--- src/rtl/bpu_update_ctrl.sv ---
// Branch resolution controller: detects mispredicts, drives flush/redirect, and
// serialises resolved branches onto the single BPU update port through a small FIFO.
module bpu_update_ctrl #(
    parameter int DEPTH        = 4,
    parameter int FLUSH_CYCLES = 2,
    parameter int CNT_W        = 32
) (
    input  logic             clk,
    input  logic             reset,
    input  logic             ex_valid,
    input  logic [63:0]      ex_pc,
    input  logic             ex_taken,
    input  logic [63:0]      ex_target,
    input  logic             ex_pred_taken,
    input  logic [63:0]      ex_pred_target,
    input  logic             upd_hold,
    output logic             ex_stall,
    output logic             flush,
    output logic             redirect_valid,
    output logic [63:0]      redirect_pc,
    output logic             branch_resolved,
    output logic             actual_taken,
    output logic [63:0]      branch_pc,
    output logic [63:0]      branch_target_resolved,
    output logic [CNT_W-1:0] br_count,
    output logic [CNT_W-1:0] mp_count
);
    localparam int AW = $clog2(DEPTH);
    localparam int CW = AW + 1;
    localparam int FW = (FLUSH_CYCLES > 1) ? $clog2(FLUSH_CYCLES) : 1;

    typedef enum logic {IDLE, FLUSH} state_t;

    state_t            state_reg;
    logic [FW-1:0]     flush_cnt_reg;
    logic              flush_reg;
    logic              redirect_valid_reg;
    logic [63:0]       redirect_pc_reg;

    logic [63:0]       pc_mem    [DEPTH];
    logic              taken_mem [DEPTH];
    logic [63:0]       tgt_mem   [DEPTH];
    logic [AW-1:0]     wr_ptr_reg;
    logic [AW-1:0]     rd_ptr_reg;
    logic [CW-1:0]     count_reg;

    logic              branch_resolved_reg;
    logic              actual_taken_reg;
    logic [63:0]       branch_pc_reg;
    logic [63:0]       branch_target_reg;
    logic [CNT_W-1:0]  br_count_reg;
    logic [CNT_W-1:0]  mp_count_reg;

    logic              accepted;
    logic              mispredict;
    logic              full;
    logic              push;
    logic              pop;
    logic [63:0]       correct_pc;

    always_comb begin
        accepted   = ex_valid & (state_reg == IDLE);
        mispredict = accepted & ((ex_taken != ex_pred_taken) |
                                 (ex_taken & ex_pred_taken & (ex_target != ex_pred_target)));
        full       = (count_reg == CW'(DEPTH));
        push       = accepted & ~full;
        pop        = ~upd_hold & (count_reg != '0);
        correct_pc = ex_taken ? ex_target : ex_pc + 64'd4;
    end

    // Flush FSM: the down-counter holds the remaining FLUSH cycles after the current one.
    always_ff @(posedge clk) begin
        if (reset) begin
            state_reg          <= IDLE;
            flush_cnt_reg      <= '0;
            flush_reg          <= 1'b0;
            redirect_valid_reg <= 1'b0;
            redirect_pc_reg    <= '0;
        end else begin
            redirect_valid_reg <= 1'b0;
            case (state_reg)
                IDLE: begin
                    if (mispredict) begin
                        state_reg          <= FLUSH;
                        flush_cnt_reg      <= FW'(FLUSH_CYCLES - 1);
                        flush_reg          <= 1'b1;
                        redirect_valid_reg <= 1'b1;
                        redirect_pc_reg    <= correct_pc;
                    end
                end
                FLUSH: begin
                    if (flush_cnt_reg == '0) begin
                        state_reg <= IDLE;
                        flush_reg <= 1'b0;
                    end else begin
                        flush_cnt_reg <= flush_cnt_reg - FW'(1);
                    end
                end
                default: state_reg <= IDLE;
            endcase
        end
    end

    // Storage has no reset so it can map onto plain RAM; pointers alone define validity.
    always_ff @(posedge clk) begin
        if (push) begin
            pc_mem[wr_ptr_reg]    <= ex_pc;
            taken_mem[wr_ptr_reg] <= ex_taken;
            tgt_mem[wr_ptr_reg]   <= ex_target;
        end
    end

    always_ff @(posedge clk) begin
        if (reset) begin
            wr_ptr_reg          <= '0;
            rd_ptr_reg          <= '0;
            count_reg           <= '0;
            branch_resolved_reg <= 1'b0;
            actual_taken_reg    <= 1'b0;
            branch_pc_reg       <= '0;
            branch_target_reg   <= '0;
        end else begin
            branch_resolved_reg <= pop;
            if (push) begin
                wr_ptr_reg <= wr_ptr_reg + AW'(1);
            end
            if (pop) begin
                rd_ptr_reg        <= rd_ptr_reg + AW'(1);
                actual_taken_reg  <= taken_mem[rd_ptr_reg];
                branch_pc_reg     <= pc_mem[rd_ptr_reg];
                branch_target_reg <= tgt_mem[rd_ptr_reg];
            end
            case ({push, pop})
                2'b10:   count_reg <= count_reg + CW'(1);
                2'b01:   count_reg <= count_reg - CW'(1);
                default: count_reg <= count_reg;
            endcase
        end
    end

    always_ff @(posedge clk) begin
        if (reset) begin
            br_count_reg <= '0;
            mp_count_reg <= '0;
        end else begin
            if (accepted && (br_count_reg != '1)) begin
                br_count_reg <= br_count_reg + CNT_W'(1);
            end
            if (mispredict && (mp_count_reg != '1)) begin
                mp_count_reg <= mp_count_reg + CNT_W'(1);
            end
        end
    end

    assign ex_stall               = full;
    assign flush                  = flush_reg;
    assign redirect_valid         = redirect_valid_reg;
    assign redirect_pc            = redirect_pc_reg;
    assign branch_resolved        = branch_resolved_reg;
    assign actual_taken           = actual_taken_reg;
    assign branch_pc              = branch_pc_reg;
    assign branch_target_resolved = branch_target_reg;
    assign br_count               = br_count_reg;
    assign mp_count               = mp_count_reg;

endmodule

--- config.mk ---
export PLATFORM = ihp-sg13g2
export DESIGN_NAME = bpu_update_ctrl
export DESIGN_NICKNAME = d
export VERILOG_FILES = /design/src/rtl/bpu_update_ctrl.sv
export SDC_FILE = /design/constraint.sdc
export NUM_CORES = 1
export LEC_CHECK = 0
export BUFFER_PORTS_ARGS = -buffer_cell sg13g2_buf_2
export CORE_ASPECT_RATIO = 0.8
export CORE_UTILIZATION = 60
export CTS_BUF_LIST = sg13g2_buf_4
export DETAILED_ROUTE_END_ITERATION = 16
export GPL_ROUTABILITY_DRIVEN = 0
export PLACE_DENSITY = 0.84
export SLEW_MARGIN = 20
export SYNTH_ARGS = -nofsm -noshare
export SYNTH_HDL_FRONTEND = slang
export SYNTH_SLANG_ARGS = --single-unit
--- constraint.sdc ---
create_clock -name clk -period 2.77 [get_ports clk]
set_input_delay 0.831 -clock clk [delete_from_list [all_inputs] [get_ports clk]]
set_output_delay 0.831 -clock clk [all_outputs]
set_load 0.05 [all_outputs]
# Word-level counts from Yosys, hierarchy flattened
# Memory sizes are Yosys's and may differ from the RTL's. A register that Yosys moved wholly into a read port is not among the register bits.
# Cells that the tools add are included.
# word_totals
regBits,140
ram_bits,516
input_bits,198
out_inout_bits,261
elab_cells,60
mem_count,3
# classes
add_sub_neg,8
eq_ne,9
n_mux,12
n_bitwise,10
reduce_logical,7
# memory_table
name,words,width,read_ports,rd_clocked_by_memory_dff,wr,line_no,source
pc_mem,4,64,1,1,1,40,logic [63:0] pc_mem [DEPTH];
tgt_mem,4,64,1,1,1,42,logic [63:0] tgt_mem [DEPTH];
taken_mem,4,1,1,1,1,41,logic taken_mem [DEPTH];
# ops
operator,count
"32-bit by 1-bit adder with 32-bit output, second input constant",2
"64-bit by 3-bit adder with 64-bit output, second input constant",1
64-bit two-way mux,1
"32-bit != test, second input constant",2
64-bit != test,1
1-bit two-way mux,7
1-bit AND,6
1-bit one-hot mux with 2 select lines,3
3-bit one-hot mux with 2 select lines,1
"2-bit by 1-bit adder with 2-bit output, second input constant",2
"2-bit != test, second input constant",2
2-bit AND reduction,2
"3-bit by 1-bit adder with 3-bit output, second input constant",1
"3-bit == test, second input constant",1
1-bit inverter,3
3-bit nonzero test,1
"3-bit by 1-bit subtractor with 3-bit output, second input constant",1
"2-bit by 1-bit == test with 1-bit output, second input constant",1
"2-bit == test, second input constant",1
1-bit logical AND,2
2-bit nonzero test,1
2-bit OR reduction,1
1-bit != test,1
1-bit OR,1
"1-bit subtractor, second input constant",1

# Longest topological paths before layout
# Gate-level depths: netlist of run 1.
# depth
ltp_word,6
depth_mapped,12

# Worst setup path after synthesis of run 1
# Ideal clock, no wire load.
# synth_path
path_type,input-to-reg
from,input ex_pc[5]
to,register redirect_pc_reg[54] (netlist: redirect_pc[54])
setup_time_ns,0.118
arrival_ns,2.112
path_slack_ns,0.540
path_stages,11
cell_sequence,buf_16 > and4_1 > buf_8 > nand4_1 > buf_4 > buf_16 > nor4_2 > nand4_1 > xor2_1 > a21oi_2 > mux2_1
# synth_via
elab_chain_cells,2
# synth_lines
item,line_no,source
from (decl),11,"input logic [63:0] ex_pc,"
64-bit by 3-bit adder with 64-bit output,68,correct_pc = ex_taken ? ex_target : ex_pc + 64'd4;
64-bit two-way mux,68,
to (signal assigned),88,redirect_pc_reg <= correct_pc;
to (decl),38,logic [63:0] redirect_pc_reg;
# Every way passes these cells.
# A chain may end at the register's enable or synchronous reset.

# Final worst setup path of run 1
# layout_path
from,register count_reg[2]
to,output ex_stall
# layout_via
elab_chain_cells,1
# layout_lines
item,line_no,source
from (decl),45,logic [CW-1:0] count_reg;
from (signal assigned),134,2'b10: count_reg <= count_reg + CW'(1);
from (signal assigned),135,2'b01: count_reg <= count_reg - CW'(1);
from (signal assigned),136,default: count_reg <= count_reg;
3-bit == test,65,full = (count_reg == CW'(DEPTH));
to (decl),17,"output logic ex_stall,"
# Every way passes these cells.

==> out/metrics.cfg, run 1 <==
[power_and_ir_drop]
p_leak_nw = 2590
pwr_density_cell_nw_per_um2 = 396
clkPwrFrac = 0.166
pwr-share-comb = 0.201
p_sw_mw = 7.12
power_mw = 32.2
intPower_mw = 25.1
seq_power_share = 0.633
sw_frac_of_total = 0.221
ir_worst_vdd_mv = 7.18

[global_routing]
grt_pass1_vias = 28433
antenna_found_initial = 1
grt_pass1_wl_um = 227000
grt_overflow = 0
grt_max_degree = 17
grtUsageTotal = 0.140

[detailed_routing]
via_per_inst = 6.02
drcViolationCount = 0
vias = 28191
drt_iter0_drc = 1971
drt_wl_total_um = 156000
routedWlPerCell_um = 33.4
postRouteAntennaNets = 0
drt_first_pass_iters = 5

[logic_synthesis]
synthDistinctLibCells = 33
synth_comb_area_leader = multiplexers
yosys_warnings = 1
synthCells = 3231
synth-simple-area-share = 0.115
ys_ff_latch = 785
syn_area_per_cell_um2 = 21.5
seq_area_frac_synth = 0.554
netlist_area_um2 = 69500
synth_xor_area_frac = 0.0240
muxShareOfSynthArea = 0.205
synth_compound_area_frac = 0.0438

[worst_setup_path]
ff2ff_path_depth = 8
crit_fanout = 4
crit_type = register to output port
worstSetupStartpointType = register
crit_arrival_ns = 1.54
cp-end-kind = output port
r2r_end = pc_mem[1][6]
rr_startpoint = count_reg[2]
reg2reg_slack_ns = 0.57
required_ns = 1.94

[min_path]
hp-class = register to register
holdPathEnd = pc_mem[1][20]
min_from = pc_mem[1][20]
holdPathStages = 2

[cells_and_area]
num_antenna_cells = 0
final_core_util = 0.708
nets = 4814
fin_cells = 4680
layout_common_cells = dfrbpq_1, tiehi, mux2_1
syn_to_final_growth_pct = 17.0
fill_cells = 4975
drive_above_1_share = 0.154
reg_top3 = pc_mem x256, tgt_mem x256

[sta]
worst_pin_slew_ns = 0.470
final.setup_skew_ns = 0.0233
rsz0062_at_grt = false
finalSetupViolCount = 0
finalCriticalPeriod_ns = 2.37
setup_ws_ns = 0.404
fin_setup_tns_ns = 0
slew_viol_final = 0
drv_fanout = 1
slew_headroom = 0.813
fmaxAchievable_mhz = 423
hold_viol_final = 0
final.period_utilization = 0.854

[die]
die_y_um = 339
start_util = 0.605
die_area_um2 = 141000
nWellTaps = 0
num_rows = 80
fp.coreArea_um2 = 115000
io_pins = 459
die_x_um = 415

[clock_network]
numCtsBuffers = 179
h-tree-depth = 5
path_clk_slew_ns = 0.05
cts_hold_buf = 0
clk_latency_ns = 0.61
cts_num_sinks = 785
clk_path_buf_depth = 4
cts_resized = 0
cts_setup_buffers = 0
cts_tree = built
cts-root-buf = buf_4

[placement]
dp_cells = 4435
dp_hpwl_um = 125000
dpl_worst_slack_ns = -0.0935
numPortBuffers = 458

[status]
violations = fanout limit
status = finished with violations

[flow_run]
drv_cap = 0

power by group through the flow:
| stage | Clock [mW] | Combinational [mW] | Sequential, mW |
|---|---|---|---|
| after floorplan | 0 | 4.17 | 20.9 |
| after global placement | 0 | 6.30 | 20.5 |
| after detailed placement | 0 | 6.41 | 20.6 |
| after CTS | 5.32 | 6.46 | 20.4 |
| after global routing | 5.80 | 6.91 | 20.6 |
| final | 5.35 | 6.47 | 20.4 |
critical path: stages (launching register included):
cell,delay (ns)
dfrbpq_1,0.21
inv_1,0.06
nor3_1,0.40
buf_2,0.27
synth_stat cells, drive strengths merged:
cell | n | share of area
a21oi | 216 | 0.028
xor2 | 28 | 0.0059
nor2b | 22 | 0.0029
inv | 31 | 0.0024
tiehi | 1 | 0.00010
nand4 | 69 | 0.011
and4 | 26 | 0.0054
mux4 | 129 | 0.071
buf | 390 | 0.056
or4 | 1 | 0.00021
nand2b | 78 | 0.010
nor2 | 81 | 0.0085
dfrbpq | 785 | 0.55
nor3 | 26 | 0.0034
o21ai | 114 | 0.015
and3 | 20 | 0.0037
or3 | 14 | 0.0026
nand3 | 41 | 0.0054
nand2 | 487 | 0.051
mux2 | 513 | 0.13
xnor2 | 87 | 0.018
a221oi | 3 | 0.00063
nor4 | 36 | 0.0069
nand3b | 6 | 0.0011
or2 | 7 | 0.00091
and2 | 20 | 0.0026
worst max-delay path by stage:
| stage | from | end | cells past startpoint |
|---|---|---|---|
| finish | count_reg[2] | ex_stall | 3 |
| global route | count_reg[2] | ex_stall | 3 |
| CTS | count_reg[2] | ex_stall | 3 |
| detailed placement | ex_target[9] | mp_count[3] | 12 |
| global placement | ex_target[9] | mp_count[2] | 12 |
| floorplan | ex_pc[5] | redirect_pc[54] | 11 |
cells by family (layout without fill, tap and decap cells):
logic type | after synthesis | in the layout
DFF | 785 | 785
muxes | 642 | 642
buffers and inverters | 421 | 1086
AOI/OAI and AO/OA | 333 | 333
other | 1 | 785
and+or+nand+nor | 934 | 934
xor gates and xnor gates | 115 | 115
cell type report:
type                    instances  area [um^2]  area share
flip-flops and latches        785        38500       0.473
tie cells                     785         5700      0.0701
clock buffers                 181         2630      0.0323
multi-input cells            2024        27000       0.332
inverters                      31          169     0.00208
clock inverters                64          385     0.00473
repair buffers                810         6960      0.0857
layer usage:
metal | routed length (um) | track usage | vias up | share of wire
Metal3 | 62900 | 0.204 | 942 | 0.40
Metal1 | - | - | 13960 | -
Metal2 | 83800 | 0.361 | 13279 | 0.54
Metal5 | 113 | 0.000145 | - | 0.00072
Metal4 | 9550 | 0.00983 | 10 | 0.061
stage by stage:
stage | cell area, um^2 | hold slack (ns)
6_report | 81200 | 0.288
3_5_place_dp | 78200 | 0.276
3_3_place_gp | 78200 | 0.271
4_1_cts | 81200 | 0.288
2_1_floorplan | 75100 | 0.262
5_1_grt | 81200 | 0.305
No activity file was read; power rests on OpenSTA's default activity.
==> inputs of run 2 (changes only) <==
Settings changed: CORE_UTILIZATION 60 to 57, PLACE_DENSITY 0.84 to 0.9.
==> run 2 against run 1 <==
Effect of this change:
- the flow still finishes with violations (fanout limit)
- routed wire length is 1.7% higher
- clock skew up 0.00096 ns
- worst setup slack better by 0.18 ns
- sequential cell count did not move
- non-clock buffer count increased by 5
- first-iteration DRC count shrank 5.5%
- sequential power barely moved
- highest routed layer unchanged
==> out/metrics.cfg, run 2 (synthesis results as in run 1) <==
[flow_run]
drv_cap = 0  ; unchanged

[power_and_ir_drop]
ir_worst_vdd_mv = 10.9  ; was 7.18 mV
p_leak_nw = 2980  ; was 2590 nW
pwr_density_cell_nw_per_um2 = 397  ; was 396 nW/um^2
sw_frac_of_total = 0.222  ; was 0.221
clkPwrFrac = 0.166  ; about the same
seq_power_share = 0.633  ; about the same
power_mw = 32.3  ; was 32.2 mW
intPower_mw = 25.1  ; about the same
pwr-share-comb = 0.201  ; about the same
p_sw_mw = 7.16  ; was 7.12 mW

[sta]
slew_viol_final = 0  ; unchanged
slew_headroom = 0.819  ; was 0.813
final.setup_skew_ns = 0.0242  ; was 0.0233 ns
finalSetupViolCount = 0  ; unchanged
setup_ws_ns = 0.586  ; was 0.404 ns
drv_fanout = 1  ; unchanged
fmaxAchievable_mhz = 458  ; was 423 MHz
final.period_utilization = 0.788  ; was 0.854
finalCriticalPeriod_ns = 2.18  ; was 2.37 ns
worst_pin_slew_ns = 0.455  ; was 0.470 ns
rsz0062_at_grt = false  ; unchanged
hold_viol_final = 0  ; unchanged
worst_hold_slack_ns = 0.285  ; was 0.288 ns

[worst_setup_path]
crit_fanout = 4  ; unchanged
worstPathCellList = inv_1 > nor3_1 > buf_2  ; unchanged
cp-end-kind = output port  ; unchanged
cpLargestDelayFamily = buffers and inverters  ; was simple AND/OR/NAND/NOR gates
critical_path_buf_inv_count = 2  ; unchanged
worstSetupStartpointType = register  ; unchanged
crit_arrival_ns = 1.35  ; was 1.54 ns
required_ns = 1.94  ; about the same
cp_slowest_stage_delay_ns = 0.25  ; was 0.40 ns
crit_type = register to output port  ; unchanged
worst_path_max_delay_cell = nor3_1  ; unchanged

[min_path]
hp-class = register to register  ; unchanged

[global_routing]
grt_max_degree = 17  ; unchanged
antenna_found_initial = 1  ; unchanged
grt_pass1_vias = 28880  ; was 28,433
grt_pass1_wl_um = 231000  ; was 227,000 um
grtUsageTotal = 0.136  ; was 0.140
grt_overflow = 0  ; unchanged

[clock_network]
cts-root-buf = buf_4  ; unchanged
path_clk_slew_ns = 0.05  ; about the same
h-tree-depth = 5  ; unchanged
cts_tree = built  ; unchanged
cts_resized = 0  ; unchanged
cts_num_sinks = 785  ; unchanged
numCtsBuffers = 180  ; was 179
cts_setup_buffers = 0  ; unchanged
clk_latency_ns = 0.61  ; about the same
cts_hold_buf = 0  ; unchanged
clk_path_buf_depth = 4  ; unchanged

[die]
io_pins = 459  ; unchanged
fp.coreArea_um2 = 121000  ; was 115,000 um^2
start_util = 0.575  ; was 0.605
nWellTaps = 0  ; unchanged
die_y_um = 347  ; was 339 um
num_rows = 82  ; was 80
die_x_um = 425  ; was 415 um
die_area_um2 = 148000  ; was 141,000 um^2

[placement]
dpl_worst_slack_ns = -0.0535  ; was -0.0935 ns
dp_hpwl_um = 128000  ; was 125,000 um
placed_area_um2 = 78300  ; was 78,200 um^2
numPortBuffers = 458  ; unchanged

[cells_and_area]
stdcell_area_um2 = 81300  ; was 81,200 um^2
nets = 4820  ; was 4,814
num_antenna_cells = 0  ; unchanged
syn_to_final_growth_pct = 17.0  ; about the same
reg_top3 = pc_mem x256, tgt_mem x256  ; unchanged
drive_above_1_share = 0.153  ; was 0.154
layout_common_cells = dfrbpq_1, tiehi, mux2_1  ; unchanged

[detailed_routing]
vias = 28578  ; was 28,191
drt_first_pass_iters = 7  ; was 5
postRouteAntennaNets = 0  ; unchanged
drcViolationCount = 0  ; unchanged
via_per_inst = 6.10  ; was 6.02
drt_wl_total_um = 159000  ; was 156,000 um
routedWlPerCell_um = 33.9  ; was 33.4 um
drt_iter0_drc = 1862  ; was 1,971

[status]
status = finished with violations  ; unchanged
violations = fanout limit  ; unchanged

## run 2: through the flow
stage | std cells | setup TNS [ns] | utilization
final | 4685 | 0 | 0.673
after global routing | 4685 | 0 | 0.673
after CTS | 4685 | 0 | 0.673
after detailed placement | 4440 | -0.132 | 0.648
after global placement | 4439 | 0 | 0.648
after floorplan | 4015 | 0 | -
## run 2: cell type report
| class | instances | area (um^2) |
|---|---|---|
| tie | 785 | 5700 |
| timing repair buffer | 815 | 7000 |
| clock buffer | 183 | 2660 |
| sequential | 785 | 38500 |
| fill | 5363 | 39500 |
| multi-input combinational | 2024 | 27000 |
| clock inverter | 62 | 361 |
| inverter | 31 | 169 |
## run 2: metal layers
metal	wire length (um)	track usage	vias to the layer above
Metal4	10200	0.0113	11
Metal5	41	0	-
Metal3	63300	0.194	1083
Metal2	85500	0.355	13498
Metal1	-	-	13986
## run 2: worst paths after layout
kind / startpoint / endpoint / slack [ns] / depth (start not counted)
worst max-delay path: count_reg[2] / ex_stall / 0.59 / 3
worst min-delay path: tgt_mem[2][58] / tgt_mem[2][58] / 0.28 / 2
worst max register to register: count_reg[2] / pc_mem[1][57] / 0.85 / 8
worst min register to register: tgt_mem[2][58] / tgt_mem[2][58] / 0.28 / 2
## run 2: tightest hold or removal path, delay by kind of cell (launching register included)
family           cells  cell delay (ns)
AND/OR/NAND/NOR      1             0.04
AO/OA/AOI/OAI        1             0.04
flip-flops           1             0.18
## run 2: power groups by stage
| stage | Combinational [mW] | Sequential (mW) | Clock (mW) |
|---|---|---|---|
| 5_1_grt | 6.93 | 20.6 | 5.75 |
| 4_1_cts | 6.47 | 20.4 | 5.28 |
| 3_5_place_dp | 6.42 | 20.6 | 0 |
| 6_report | 6.50 | 20.4 | 5.34 |
| 2_1_floorplan | 4.17 | 20.9 | 0 |
| 3_3_place_gp | 6.29 | 20.5 | 0 |
